==> src/rtl/adc128s022_scan_ctrl.sv <==
// ============================================================================
// Module   : adc128s022_scan_ctrl
// Purpose  : Multi-channel scan controller for the ADC128S022 serial ADC.
//            Optional continuous scanning: ADC128S022_SCAN_CONT_EN.
// Revision : 1.0 - initial release
// ============================================================================
`default_nettype none

module adc128s022_scan_ctrl #(
    parameter int SCLK_HALF = 10,
    parameter int N_CH      = 8
) (
    input  logic        CLK,
    input  logic        RST,
    input  logic        START,
    input  logic [7:0]  CH_MASK,
    input  logic        CONT,
    output logic        BUSY,
    output logic [11:0] DATA,
    output logic [2:0]  DATA_CH,
    output logic        DATA_VALID,
    output logic        DONE,
    output logic        adc_sclk,
    output logic        adc_saddr,
    output logic        adc_csn,
    input  logic        adc_sdat
);

    localparam logic [7:0] CH_LIMIT  = 8'((1 << N_CH) - 1);
    localparam logic [7:0] HALF_LAST = 8'(SCLK_HALF - 1);

    typedef enum logic [1:0] {
        ST_IDLE     = 2'd0,
        ST_CS_SETUP = 2'd1,
        ST_SHIFT    = 2'd2,
        ST_CS_HOLD  = 2'd3
    } state_t;

    state_t      state_q,   state_d;
    logic [7:0]  hcnt_q,    hcnt_d;
    logic        phase_q,   phase_d;
    logic [3:0]  bit_q,     bit_d;
    logic [7:0]  mask_q,    mask_d;
    logic [2:0]  cur_ch_q,  cur_ch_d;
    logic [2:0]  prev_ch_q, prev_ch_d;
    logic        last_q,    last_d;
    logic        first_q,   first_d;
    logic [10:0] shift_q,   shift_d;
    logic        busy_q,    busy_d;
    logic [11:0] data_q,    data_d;
    logic [2:0]  data_ch_q, data_ch_d;
    logic        valid_q,   valid_d;
    logic        done_q,    done_d;
    logic        sclk_q,    sclk_d;
    logic        saddr_q,   saddr_d;
    logic        csn_q,     csn_d;

    logic [7:0]  w_mask_eff;
    logic [3:0]  w_first_sel;
    logic [3:0]  w_next_sel;
    logic        w_wrap_en;

`ifdef ADC128S022_SCAN_CONT_EN
    assign w_wrap_en = CONT;
`else
    logic cont_unused;
    assign cont_unused = CONT;
    assign w_wrap_en   = 1'b0;
`endif

    // Returns {wrapped, channel}: lowest enabled channel above cur, or the
    // lowest enabled channel overall (wrapped=1) when none lies above.
    function automatic logic [3:0] next_enabled(input logic [7:0] m, input logic [2:0] cur);
        logic [2:0] lowest;
        logic [2:0] above;
        logic       found;
        lowest = '0;
        above  = '0;
        found  = 1'b0;
        for (int i = 7; i >= 0; i--) begin
            if (m[i]) begin
                lowest = 3'(i);
                if (i > int'(cur)) begin
                    above = 3'(i);
                    found = 1'b1;
                end
            end
        end
        return found ? {1'b0, above} : {1'b1, lowest};
    endfunction

    // Address bits A2..A0 go out on SCLK clocks 3..5 (bit indices 2..4).
    function automatic logic addr_bit(input logic [3:0] b, input logic [2:0] ch);
        case (b)
            4'd2:    return ch[2];
            4'd3:    return ch[1];
            4'd4:    return ch[0];
            default: return 1'b0;
        endcase
    endfunction

    assign w_mask_eff  = CH_MASK & CH_LIMIT;
    assign w_first_sel = next_enabled(w_mask_eff, 3'd7);
    assign w_next_sel  = next_enabled(mask_q, cur_ch_q);

    always_comb begin
        state_d   = state_q;
        hcnt_d    = hcnt_q;
        phase_d   = phase_q;
        bit_d     = bit_q;
        mask_d    = mask_q;
        cur_ch_d  = cur_ch_q;
        prev_ch_d = prev_ch_q;
        last_d    = last_q;
        first_d   = first_q;
        shift_d   = shift_q;
        busy_d    = busy_q;
        data_d    = data_q;
        data_ch_d = data_ch_q;
        valid_d   = 1'b0;
        done_d    = 1'b0;
        sclk_d    = sclk_q;
        saddr_d   = saddr_q;
        csn_d     = csn_q;

        case (state_q)
            ST_IDLE: begin
                if (START && (w_mask_eff != 8'd0)) begin
                    state_d  = ST_CS_SETUP;
                    mask_d   = w_mask_eff;
                    cur_ch_d = w_first_sel[2:0];
                    hcnt_d   = '0;
                    csn_d    = 1'b0;
                    busy_d   = 1'b1;
                end
            end

            ST_CS_SETUP: begin
                if (hcnt_q == HALF_LAST) begin
                    state_d = ST_SHIFT;
                    hcnt_d  = '0;
                    phase_d = 1'b0;
                    bit_d   = '0;
                    sclk_d  = 1'b0;
                    saddr_d = 1'b0;
                    first_d = 1'b1;
                    last_d  = 1'b0;
                end else begin
                    hcnt_d = hcnt_q + 8'd1;
                end
            end

            ST_SHIFT: begin
                if (hcnt_q != HALF_LAST) begin
                    hcnt_d = hcnt_q + 8'd1;
                end else begin
                    hcnt_d = '0;
                    if (!phase_q) begin
                        // SCLK rising edge: sample DOUT
                        sclk_d  = 1'b1;
                        phase_d = 1'b1;
                        shift_d = {shift_q[9:0], adc_sdat};
                        if (bit_q == 4'd15 && !first_q) begin
                            data_d    = {shift_q, adc_sdat};
                            data_ch_d = prev_ch_q;
                            valid_d   = 1'b1;
                        end
                    end else if (bit_q != 4'd15) begin
                        sclk_d  = 1'b0;
                        phase_d = 1'b0;
                        bit_d   = bit_q + 4'd1;
                        saddr_d = addr_bit(bit_q + 4'd1, cur_ch_q);
                    end else begin
                        bit_d = '0;
                        if (last_q && !w_wrap_en) begin
                            state_d = ST_CS_HOLD;
                            saddr_d = 1'b0;
                        end else begin
                            // Next frame starts immediately; csn stays low.
                            sclk_d    = 1'b0;
                            phase_d   = 1'b0;
                            saddr_d   = 1'b0;
                            first_d   = 1'b0;
                            prev_ch_d = cur_ch_q;
                            cur_ch_d  = w_next_sel[2:0];
                            last_d    = w_next_sel[3];
                            done_d    = last_q;
                        end
                    end
                end
            end

            ST_CS_HOLD: begin
                if (hcnt_q == HALF_LAST) begin
                    state_d = ST_IDLE;
                    hcnt_d  = '0;
                    csn_d   = 1'b1;
                    busy_d  = 1'b0;
                    done_d  = 1'b1;
                end else begin
                    hcnt_d = hcnt_q + 8'd1;
                end
            end

            default: begin
                state_d = ST_IDLE;
            end
        endcase
    end

    always_ff @(posedge CLK or negedge RST) begin
        if (!RST) begin
            state_q   <= ST_IDLE;
            hcnt_q    <= '0;
            phase_q   <= 1'b0;
            bit_q     <= '0;
            mask_q    <= '0;
            cur_ch_q  <= '0;
            prev_ch_q <= '0;
            last_q    <= 1'b0;
            first_q   <= 1'b0;
            shift_q   <= '0;
            busy_q    <= 1'b0;
            data_q    <= '0;
            data_ch_q <= '0;
            valid_q   <= 1'b0;
            done_q    <= 1'b0;
            sclk_q    <= 1'b1;
            saddr_q   <= 1'b0;
            csn_q     <= 1'b1;
        end else begin
            state_q   <= state_d;
            hcnt_q    <= hcnt_d;
            phase_q   <= phase_d;
            bit_q     <= bit_d;
            mask_q    <= mask_d;
            cur_ch_q  <= cur_ch_d;
            prev_ch_q <= prev_ch_d;
            last_q    <= last_d;
            first_q   <= first_d;
            shift_q   <= shift_d;
            busy_q    <= busy_d;
            data_q    <= data_d;
            data_ch_q <= data_ch_d;
            valid_q   <= valid_d;
            done_q    <= done_d;
            sclk_q    <= sclk_d;
            saddr_q   <= saddr_d;
            csn_q     <= csn_d;
        end
    end

    assign BUSY       = busy_q;
    assign DATA       = data_q;
    assign DATA_CH    = data_ch_q;
    assign DATA_VALID = valid_q;
    assign DONE       = done_q;
    assign adc_sclk   = sclk_q;
    assign adc_saddr  = saddr_q;
    assign adc_csn    = csn_q;

endmodule

`default_nettype wire
==> config.mk <==
export PLATFORM = asap7
export DESIGN_NAME = adc128s022_scan_ctrl
export DESIGN_NICKNAME = d
export VERILOG_FILES = /design/src/rtl/adc128s022_scan_ctrl.sv
export SDC_FILE = /design/constraint.sdc
export NUM_CORES = 1
export LEC_CHECK = 0
export BUFFER_PORTS_ARGS = -buffer_cell BUFx4_ASAP7_75t_R
export CAP_MARGIN = 20
export CORE_ASPECT_RATIO = 0.9
export CORE_UTILIZATION = 55
export CORNER = BC
export DETAILED_ROUTE_END_ITERATION = 16
export PLACE_DENSITY = 0.86
export SLEW_MARGIN = 20
export SYNTH_ARGS = -nofsm -noshare
export SYNTH_HDL_FRONTEND = slang
export SYNTH_SLANG_ARGS = --single-unit
==> constraint.sdc <==
# times in ps, capacitances in fF
create_clock -name CLK -period 610 [get_ports CLK]
set_clock_uncertainty 20 [all_clocks]
set_input_delay 122 -clock CLK [delete_from_list [all_inputs] [get_ports CLK]]
set_output_delay 122 -clock CLK [all_outputs]
set_load 5 [all_outputs]
**Yosys cells after proc, flatten, opt, wreduce, memory -nomap -nowiden**

Cells that the tools add are included.

- Register bits after elaboration: 63
- Input port bits: 13
- Logic and storage cells: 175

- Add/subtract/negate cells: 2
- Order comparisons: 7
- Equal/unequal tests: 19
- Muxes and demuxes: 104
- Bitwise logic cells: 4
- Reductions and logical operators: 21

Operators by type and width:

| operator | number |
|---|---|
| 3-bit 2-to-1 mux | 35 |
| 1-bit 2-to-1 mux | 42 |
| 8-bit 2-to-1 mux | 3 |
| 8-bit one-hot mux with 3 select lines | 1 |
| 4-bit 2-to-1 mux | 5 |
| 2-bit inequality test, second input constant | 8 |
| 2-bit 2-to-1 mux | 7 |
| 1-bit one-hot mux with 2 select lines | 7 |
| 3-bit > comparator, first input constant | 4 |
| 4-bit AND reduction | 3 |
| 6-bit AND reduction | 2 |
| 5-bit AND reduction | 2 |
| 3-bit AND reduction | 3 |
| 8-bit by 1-bit adder with 8-bit output, second input constant | 1 |
| 4-bit by 2-bit equality test with 1-bit output, second input constant | 2 |
| 8-bit by 4-bit equality test with 1-bit output, second input constant | 1 |
| 4-bit inequality test, second input constant | 2 |
| 8-bit by 4-bit inequality test with 1-bit output, second input constant | 1 |
| 2-bit one-hot mux with 4 select lines | 1 |
| 4-bit one-hot mux with 2 select lines | 1 |
| 8-bit nonzero test | 1 |
| 7-bit AND reduction | 1 |
| 2-bit by 3-bit > comparator with 1-bit output, first input constant | 2 |
| 3-bit one-hot mux with 2 select lines | 1 |
| other kinds (14) | 21 |

**Longest topological paths before layout**

Gate-level depths: netlist of run 1.

- Depth after elaboration: 21
- Gate-level depth with buffers: 8

**Worst setup path after synthesis of run 1**

Ideal clock, no wire load.

- Path type: in2reg
- Start: input port CH_MASK[0]
- End: register cur_ch_q[1]
- Data arrival time: 250.8 ps
- Required time: 575.3 ps
- Slack: 324.4 ps
- Stages: 6
- Buffers on the path: 1
- Cells stage by stage: OR4x1 OR2x2 AO32x1 BUFx6f NAND3x1 AO22x2

- Longest elaborated chain between the ends: 4

RTL lines:

| what | line | text |
|---|---|---|
| start: declaration | 16 | `input logic [7:0] CH_MASK,` |
| 8-bit nonzero test | 128 | `if (START && (w_mask_eff != 8'd0)) begin` |
| 1-bit logical AND | 128 |  |
| 2-bit inequality test (no source line) | n/a |  |
| 6-bit AND reduction (no source line) | n/a |  |
| end signal: assignment | 237 | `cur_ch_q <= cur_ch_d;` |
| end: declaration | 44 | `logic [2:0] cur_ch_q, cur_ch_d;` |

Several ways; a longest one is shown, not always the timed one. The select of a mux whose other input is x is not followed.
A chain may end at the register's enable or synchronous reset.

**Worst setup path in the final report of run 1**

- Start: register state_q[1]
- End: register data_q[0], in the netlist DATA[0]

- Longest elaborated chain between the ends: 2

RTL lines:

| what | line | text |
|---|---|---|
| start: declaration | 39 | `state_t state_q, state_d;` |
| start signal: assignment | 232 | `state_q <= state_d;` |
| 2-bit equality test | 126 | `case (state_q)` |
| 4-bit AND reduction (no source line) | n/a |  |
| end signal: assignment | 243 | `data_q <= data_d;` |
| end: declaration | 50 | `logic [11:0] data_q, data_d;` |

Every way passes these cells.

==> run metrics, run 1 <==
status finished clean; crit start category flip-flop; Slew Limit Fails 0; drt first pass iters 3; antenna fix cells 0; # H-tree levels 3; cell area after placement roughly 56 um2; fin area about 57 um2; # Post-CTS Setup Buffers 0; CP Class flip-flop to flip-flop; asr flop ratio synth 1.00; Post-Syn Instances around 340; FP Rows 32; Die W approximately 12 um; Top FF cell, synth DFFASRHQNx1; setup TNS 0 ps; CP Launch Point state_q[1]$_DFFE_PN0P_; Syn. warnings 1; crit-path max cell delay 69 ps; synth top area cells DFFASRHQNx1, AND2x2, AOI21x1; hold buffers post-CTS 0; crit end category flip-flop; most common cell in the synthesized netlist DFFASRHQNx1; Mapped Avg Cell Area roughly 0.15 um2; Die Ht ~11 um; Initial Utilization 0.574; highest clock rate 3380 MHz; Worst Path Max Fanout 16; DRT iter0 DRCs 75; Slew headroom 0.620; crit path capture DATA[0]$_DFFE_PN0P_; dpl cells a little under 500; Core Region ~85 um2; CTS Buffer Depth 2; final-report hold violation count 0; FF-to-FF path depth 6; Yosys top cell area share 0.487; family with the most delay on the worst path simple AND/OR/NAND/NOR gates; clock root buffer BUFx2; reg2reg setup slack between 300 and 400 ps; dpl hpwl 597 um; fraction of layout instances using a drive strength above 1 0.311; Skew-Pair Late Insertion Delay approximately 44 ps; Finished Layout Cells 495; fin util 0.666; # DRC 0; Vias between 3000 and 4000; Hold WC Path Type flip-flop to flip-flop; Worst EP arrival ~310 ps; Area Growth Syn to Fin 16.1%; Tcrit/Tclk final 0.485; Placement Setup Slack ~290 ps; CTS tree built; post-layout worst setup margin 314 ps; Port Buf Inserts 32; die area roughly 130 um2; hold slack ~17 ps; Reg-to-Reg Start state_q[1]$_DFFE_PN0P_; Tot Pwr between 0.2 and 0.25 mW; routed len/inst 1.62 um; WP depth 6; min Tclk post-route between 200 and 300 ps; CP Buf/Inv Count 2; most frequent CP cell INVx2; DRT antenna net count 0; R2R Path End DATA[0]$_DFFE_PN0P_; slowest CP cell DFFASRHQNx1; GRT Util Overall 0.0793; Placer Congestion about 0.54; nets 441; pwr/cell area roughly 3700 nW/um2; Total Wirelength between 800 and 900 um; Netlist cell types 38; Max Cap Viol 0; synthesized flop and latch total between 60 and 70; io pins 34; Clock Sinks between 60 and 70; overflow left after global routing 0; Seq/Total Area, Yosys 0.487; PostCTS Resize Cnt 0; clock-pin slew on the worst setup and hold paths 22 ps; total CTS buffers 9; DR vias/cell approximately 6.7; actual slew at the worst max-slew pin 122 ps; synth cell count leaders DFFASRHQNx1, INVx1, AND2x2; final setup vio count 0; largest net degree at the start of global routing 64; Lkg Pwr just over 30 nW; vias in the first global route slightly above 3000; VDD IR max about 970 uV; Worst EP required ~620 ps; largest area contributor in the netlist DFFASRHQNx1; Post-Syn Area 49.0 um2; crit path cell chain INVx2 -> AND3x1 -> NAND3x1 -> OR3x2 -> INVx2 -> OA21x2; unrepaired setup endpoints after global routing false; wire length of the first global-routing pass 1370 um
[power breakdown]
| group | switching (mW) | total (mW) | internal (mW) |
|---|---|---|---|
| clock | 0.0504 | 0.0997 | 0.0493 |
| sequential | 0.00116 | 0.0954 | 0.0942 |
| combinational | 0.00980 | 0.0150 | 0.00517 |
| total | 0.0614 | 0.210 | 0.149 |
[how the worst min path moves through the flow]
stage,from,end,slack [ps],depth (start not counted)
2_1_floorplan,BUSY$_DFFE_PN0P_,BUSY$_DFFE_PN0P_,17,1
3_3_place_gp,BUSY$_DFFE_PN0P_,BUSY$_DFFE_PN0P_,18,1
3_5_place_dp,BUSY$_DFFE_PN0P_,BUSY$_DFFE_PN0P_,19,1
4_1_cts,shift_q[10]$_DFFE_PN0P_,DATA[11]$_DFFE_PN0P_,17,1
5_1_grt,shift_q[10]$_DFFE_PN0P_,DATA[11]$_DFFE_PN0P_,19,1
6_report,shift_q[10]$_DFFE_PN0P_,DATA[11]$_DFFE_PN0P_,17,1
[placed cells by master (no fill, tap or decap), types with 2 or more instances in the layout]
cell and instances:
INVx1 44, XNOR2x2 4, INVx2 3, BUFx4 32, OR3x1 7, AO21x1 22
OR4x1 3, OA21x2 20, TIEHIx1 63, AND2x2 38, OR2x2 9, NAND3x1 2
AO221x1 3, OA211x2 4, OA22x2 2, AOI21x1 25, NOR2x1 10, BUFx2 11
BUFx8 2, OR5x1 2, OAI22x1 2, OAI21x1 8, AO32x1 8, AND3x1 11
NAND2x1 19, DFFASRHQNx1 63, AND4x1 3
[area by class of cell]
type | count | area [um2]
tie | 63 | 2.76
clock buffer | 14 | 1.39
fill | 439 | 28.5
inverter | 47 | 2.10
multi-input combinational | 212 | 21.6
tap | 64 | 1.87
timing repair buffer | 32 | 3.27
sequential | 63 | 23.9
[registers in the layout, summed over array words and instances, names as in the netlist]
register    count
state_q         2
BUSY            1
adc_sclk        1
shift_q        11
mask_q          8
prev_ch_q       3
adc_csn         1
hcnt_q          8
DATA           12
cur_ch_q        3
phase_q         1
bit_q           4
DATA_CH         3
adc_saddr       1
DONE            1
first_q         1
DATA_VALID      1
last_q          1
[logic make-up (layout without fill, tap and decap cells)]
| family | Yosys count | after routing | synth area share |
|---|---|---|---|
| other cells | 1 | 63 | 0.000892 |
| flops | 63 | 63 | 0.487 |
| simple gates | 109 | 109 | 0.203 |
| xor+xnor | 4 | 4 | 0.0131 |
| compound gates | 99 | 99 | 0.225 |
| buf+inv | 60 | 93 | 0.0705 |
[per-layer routing]
metal	routed length, um	share of wire	up-vias	global-route usage
M1	-	-	1246	-
M5	16	0.020	0	0.0217
M3	410	0.51	199	0.152
M7	0	0	-	0
M4	82	0.10	21	0.0286
M6	0	0	0	0
M2	294	0.37	1862	0.189
Note: power is estimated with default switching activity, not from simulation.
==> inputs of run 2 (changes only) <==
--- a/config.mk
+++ b/config.mk
@@ -8,10 +8,10 @@
 export BUFFER_PORTS_ARGS = -buffer_cell BUFx4_ASAP7_75t_R
 export CAP_MARGIN = 20
 export CORE_ASPECT_RATIO = 0.9
-export CORE_UTILIZATION = 55
+export CORE_UTILIZATION = 54
 export CORNER = BC
 export DETAILED_ROUTE_END_ITERATION = 16
-export PLACE_DENSITY = 0.86
+export PLACE_DENSITY = 0.88
 export SLEW_MARGIN = 20
 export SYNTH_ARGS = -nofsm -noshare
 export SYNTH_HDL_FRONTEND = slang
==> constraint.sdc (replaced) <==
# times in ps, capacitances in fF
create_clock -name CLK -period 260 [get_ports CLK]
set_clock_uncertainty 20 [all_clocks]
set_input_delay 52 -clock CLK [delete_from_list [all_inputs] [get_ports CLK]]
set_output_delay 52 -clock CLK [all_outputs]
set_load 5 [all_outputs]
==> run 2 against run 1 <==
Sequential share of layout area down 0.82 points. Highest routed layer unchanged. Die area is 1.5% higher. Clock-buffer cell count is 4 lower. Sequential power up 130%. Critical endpoint is now DATA[9]$_DFFE_PN0P_. The flow now finishes with violations (hold timing).
==> run metrics, run 2 (same netlist as run 1, synthesis figures left out) <==
Worst Path Max Fanout 10; reg2reg setup slack roughly 26 ps; Die Ht 11.0 um; DRT iter0 DRCs 87; Total Wirelength 806 um; WL M2 294 um; DRT antenna net count 0; Reg-to-Reg Start hcnt_q[3]$_DFFE_PN0P_; dpl cells slightly below 500; Lkg Pwr about 32 nW; Slew headroom 0.587; DR vias/cell approximately 6.5; Core Region roughly 89 um2; Die W 12.0 um; io pins 34; Slew Limit Fails 0; Placer Congestion roughly 0.54; crit start category flip-flop; M3 wire length about 420 um; crit end category flip-flop; Worst EP required around 270 ps; Clock Sinks 63; setup TNS 0 ps; vias in the first global route between 3000 and 4000; die area around 130 um2; nets ~450; status complete, but fails checks; fin util 0.652; dpl hpwl between 600 and 700 um; fraction of layout instances using a drive strength above 1 0.334; # H-tree levels 3; Placement Setup Slack between 15 and 20 ps; FF-to-FF path depth 7; largest net degree at the start of global routing 49; wire length of the first global-routing pass around 1400 um; overflow left after global routing 0; # DRC 0; min Tclk post-route roughly 230 ps; GRT Util Overall 0.0789; M4 wire len around 76 um; max FFs per register 12; Finished Layout Cells about 510; drt first pass iters 4; final-report hold violation count 1; final setup vio count 0; hold slack -1.23 ps; VDD IR max between 3000 and 4000 uV; # Post-CTS Setup Buffers 0; Hold WC Path Type input port to async pin; routed len/inst roughly 1.6 um; CTS tree built; clock root buffer BUFx2; R2R Path End DATA[9]$_DFFE_PN0P_; Port Buf Inserts 32; Vias approximately 3300; clock-pin slew on the worst setup and hold paths ~25 ps; most frequent cells in the layout DFFASRHQNx1, TIEHIx1, INVx1, AND2x2, BUFx4; Area Growth Syn to Fin 18.4%; pwr/cell area approximately 8400 nW/um2; CP Class flip-flop to flip-flop; fin area between 50 and 60 um2; Worst EP arrival approximately 250 ps; Tcrit/Tclk final 0.899; highest clock rate 4280 MHz; CTS Buffer Depth 2; cell area after placement roughly 57 um2; unrepaired setup endpoints after global routing false; FP Rows 33; Max Cap Viol 0; actual slew at the worst max-slew pin between 100 and 150 ps; Initial Utilization 0.551; post-layout worst setup margin around 26 ps; total CTS buffers 9; failing checks hold timing; Skew-Pair Late Insertion Delay about 46 ps; Tot Pwr 0.487 mW; fillers ~440; antenna fix cells 0
-- run 2: worst max-delay path by stage --
stage                     slack, ps                      end                   from  cells after the start
after floorplan                  43  cur_ch_q[1]$_DFFE_PN0P_  hcnt_q[3]$_DFFE_PN0P_                      7
after global placement           22    hcnt_q[4]$_DFFE_PN0P_             CH_MASK[0]                      7
after detailed placement         19    hcnt_q[4]$_DFFE_PN0P_             CH_MASK[0]                      7
after CTS                        27      DATA[9]$_DFFE_PN0P_  hcnt_q[3]$_DFFE_PN0P_                      7
after global routing             19   DATA_CH[1]$_DFFE_PN0P_  hcnt_q[3]$_DFFE_PN0P_                      7
final                            26      DATA[9]$_DFFE_PN0P_  hcnt_q[3]$_DFFE_PN0P_                      7
-- run 2: what timing repair did --
| item | 4_1_cts | 5_1_grt |
|---|---|---|
| endpoints found under the hold margin | 13 | 1 |
| resized for setup | 0 | 0 |
| hold buffers | 1 | 1 |
-- run 2: cell type report --
| cell class | count | area [um2] | area share |
|---|---|---|---|
| flip-flops and latches | 63 | 23.9 | 0.412 |
| multi-input cells | 212 | 21.6 | 0.373 |
| repair buffers | 45 | 4.37 | 0.0754 |
| tie cells | 63 | 2.76 | 0.0475 |
| inverters | 47 | 2.10 | 0.0362 |
| well taps | 66 | 1.92 | 0.0332 |
| clock buffers | 10 | 0.831 | 0.0143 |
| clock inverters | 6 | 0.525 | 0.00905 |
-- run 2: per-layer routing --
metal | up-vias | track usage | share of wire
M6 | 0 | 0 | 0
M4 | 18 | 0.0269 | 0.094
M7 | - | 0 | 0
M3 | 181 | 0.163 | 0.52
M5 | 0 | 0.0216 | 0.017
M1 | 1274 | - | -
M2 | 1850 | 0.174 | 0.36
-- run 2: where the power goes --
group	internal (mW)	switching [mW]	total (mW)
clock network	0.0790	0.148	0.227
logic	0.0130	0.0231	0.0361
registers	0.221	0.00263	0.224
-- run 2: critical path: stages, from the launching register on --
cell,delay (ps)
DFFASRHQNx1,56
INVx1,11
AND4x2,35
NAND3x1,11
OR3x2,38
BUFx3,23
AND2x2,16
AOI21x1,9
==> inputs of run 3 (changes only) <==
--- a/config.mk
+++ b/config.mk
@@ -8,8 +8,10 @@
 export BUFFER_PORTS_ARGS = -buffer_cell BUFx4_ASAP7_75t_R
 export CAP_MARGIN = 20
 export CORE_ASPECT_RATIO = 0.9
+export CORE_MARGIN = 1.5
 export CORE_UTILIZATION = 54
 export CORNER = BC
+export CTS_BUF_LIST = BUFx8_ASAP7_75t_R BUFx16f_ASAP7_75t_R
 export DETAILED_ROUTE_END_ITERATION = 16
 export PLACE_DENSITY = 0.88
 export SLEW_MARGIN = 20
==> run 3 against run 2 <==
The run now ends clean. First-iteration DRC count increased by 3.4%. Sequential cell count unchanged. Critical path depth unchanged. Register-to-register slack is essentially flat. Clock-buffer cell count did not move. Sequential share of layout area decreased by 0.42 points. Die area increased by 18%. Utilization grew 0.67 points. Total power up 24%. Via count decreased by 0.60%. Worst setup slack worse by 1.4 ps. Critical path type unchanged. Critical endpoint is now DATA[11]$_DFFE_PN0P_.
==> run metrics, run 3 (same netlist as run 1, synthesis figures left out) <==
status finished clean; Die Ht about 12 um; # H-tree levels 3; Tot Pwr around 0.60 mW; crit end category flip-flop; FP Rows 33; PostCTS Resize Cnt 0; DRT iter0 DRCs 90; highest clock rate approximately 4300 MHz; switch share 0.298; Worst Path Max Fanout 15; Placer Congestion between 0.5 and 0.6; Vias approximately 3300; unrepaired setup endpoints after global routing false; dpl hpwl about 630 um; crit start category flip-flop; pwr/cell area ~10000 nW/um2; die area roughly 160 um2; Clock Sinks 63; total CTS buffers 9; Pint roughly 0.42 mW; routed len/inst 1.63 um; switching pwr 0.180 mW; WL M2 a little over 300 um; Core Region 89.0 um2; fin area slightly below 60 um2; Die W approximately 13 um; Slew Limit Fails 0; antenna fix cells 0; max FFs per register 12; Worst EP arrival about 240 ps; cell area after placement between 50 and 60 um2; actual slew at the worst max-slew pin between 90 and 100 ps; Flop pwr share 0.374; Slew headroom 0.713; Worst EP required ~270 ps; Skew-Pair Late Insertion Delay around 40 ps; Total Wirelength 827 um; M3 wire length 428 um; crit path cell chain INVx2 -> AND3x1 -> NAND3x1 -> OR3x2 -> BUFx3 -> AND2x2 -> AOI21x1; DR vias/cell roughly 6.5; CTS tree built; setup TNS 0 ps; Lkg Pwr ~32 nW; GRT Util Overall 0.0669; fraction of layout instances using a drive strength above 1 0.328; fillers about 450; clock power share 0.566; crit-path max cell delay roughly 66 ps; io pins 34; Hold WC Path Type input port to async pin; nets 450; clock-pin slew on the worst setup and hold paths about 12 ps; Tcrit/Tclk final 0.904; hold buffers post-CTS 0; most frequent cells in the layout DFFASRHQNx1, TIEHIx1, INVx1, AND2x2, BUFx4; M4 wire len between 70 and 80 um; Area Growth Syn to Fin 19.6%; clock root buffer BUFx8; min Tclk post-route between 200 and 250 ps; Max Cap Viol 0; # Post-CTS Setup Buffers 0; CTS Buffer Depth 2; Initial Utilization 0.551; overflow left after global routing 0; DRT antenna net count 0; wire length of the first global-routing pass around 1400 um; combinational share of power 0.059; Port Buf Inserts 32; final-report hold violation count 0; drt first pass iters 3; largest net degree at the start of global routing 50; final setup vio count 0; vias in the first global route about 3100; Placement Setup Slack between 15 and 20 ps; post-layout worst setup margin approximately 25 ps; VDD IR max roughly 5000 uV; # DRC 0; hold slack between 7 and 8 ps; slowest CP cell DFFASRHQNx1; CP Class flip-flop to flip-flop
==> run 3: layout make-up <==
cell class                 count  area (um2)  share of cell area
clock inverter                 6       0.525             0.00895
sequential                    63        23.9               0.407
clock buffer                  10        1.75              0.0298
inverter                      47        2.10              0.0358
tie                           63        2.76              0.0470
tap                           66        1.92              0.0328
multi-input combinational    212        21.6               0.369
timing repair buffer          41        4.05              0.0691
==> run 3: final timing paths <==
check | start | to | slack [ps] | cells past startpoint
hold / removal | RST | shift_q[3]$_DFFE_PN0P_ | 7 | 1
max in group asynchronous | RST | mask_q[1]$_DFFE_PN0P_ | 154 | 2
setup / recovery | state_q[1]$_DFFE_PN0P_ | DATA[11]$_DFFE_PN0P_ | 25 | 7
min in group CLK | adc_sdat | shift_q[0]$_DFFE_PN0P_ | 11 | 2
setup reg to reg | state_q[1]$_DFFE_PN0P_ | DATA[11]$_DFFE_PN0P_ | 25 | 7
hold reg to reg | BUSY$_DFFE_PN0P_ | BUSY$_DFFE_PN0P_ | 19 | 1
==> run 3: critical path, delay by kind of cell (launching register included) <==
family | cells | cell delay [ps]
and+or+nand+nor | 4 | 83
AOI/OAI and AO/OA | 1 | 8
buffers and inverters | 2 | 39
DFF | 1 | 66
==> run 3: metrics by stage <==
step                instances   util
finish                    508  0.659
global route              508  0.659
CTS                       508  0.659
detailed placement        492  0.633
global placement          492  0.633
floorplan                 398      -
==> run 3: per-layer routing <==
metal	up-vias	track usage	share of wire
M1	1266	-	-
M2	1808	0.145	0.37
M3	207	0.135	0.52
M4	22	0.0280	0.092
M5	0	0.0194	0.021
M6	0	0	0
M7	-	0	0
==> run 3: power by group through the flow <==
| stage | logic, mW | registers [mW] | clock network (mW) |
|---|---|---|---|
| after floorplan | 0.0188 | 0.230 | 0 |
| after global placement | 0.0346 | 0.231 | 0 |
| after detailed placement | 0.0352 | 0.231 | 0 |
| after CTS | 0.0353 | 0.226 | 0.345 |
| after global routing | 0.0380 | 0.226 | 0.355 |
| final | 0.0357 | 0.226 | 0.341 |
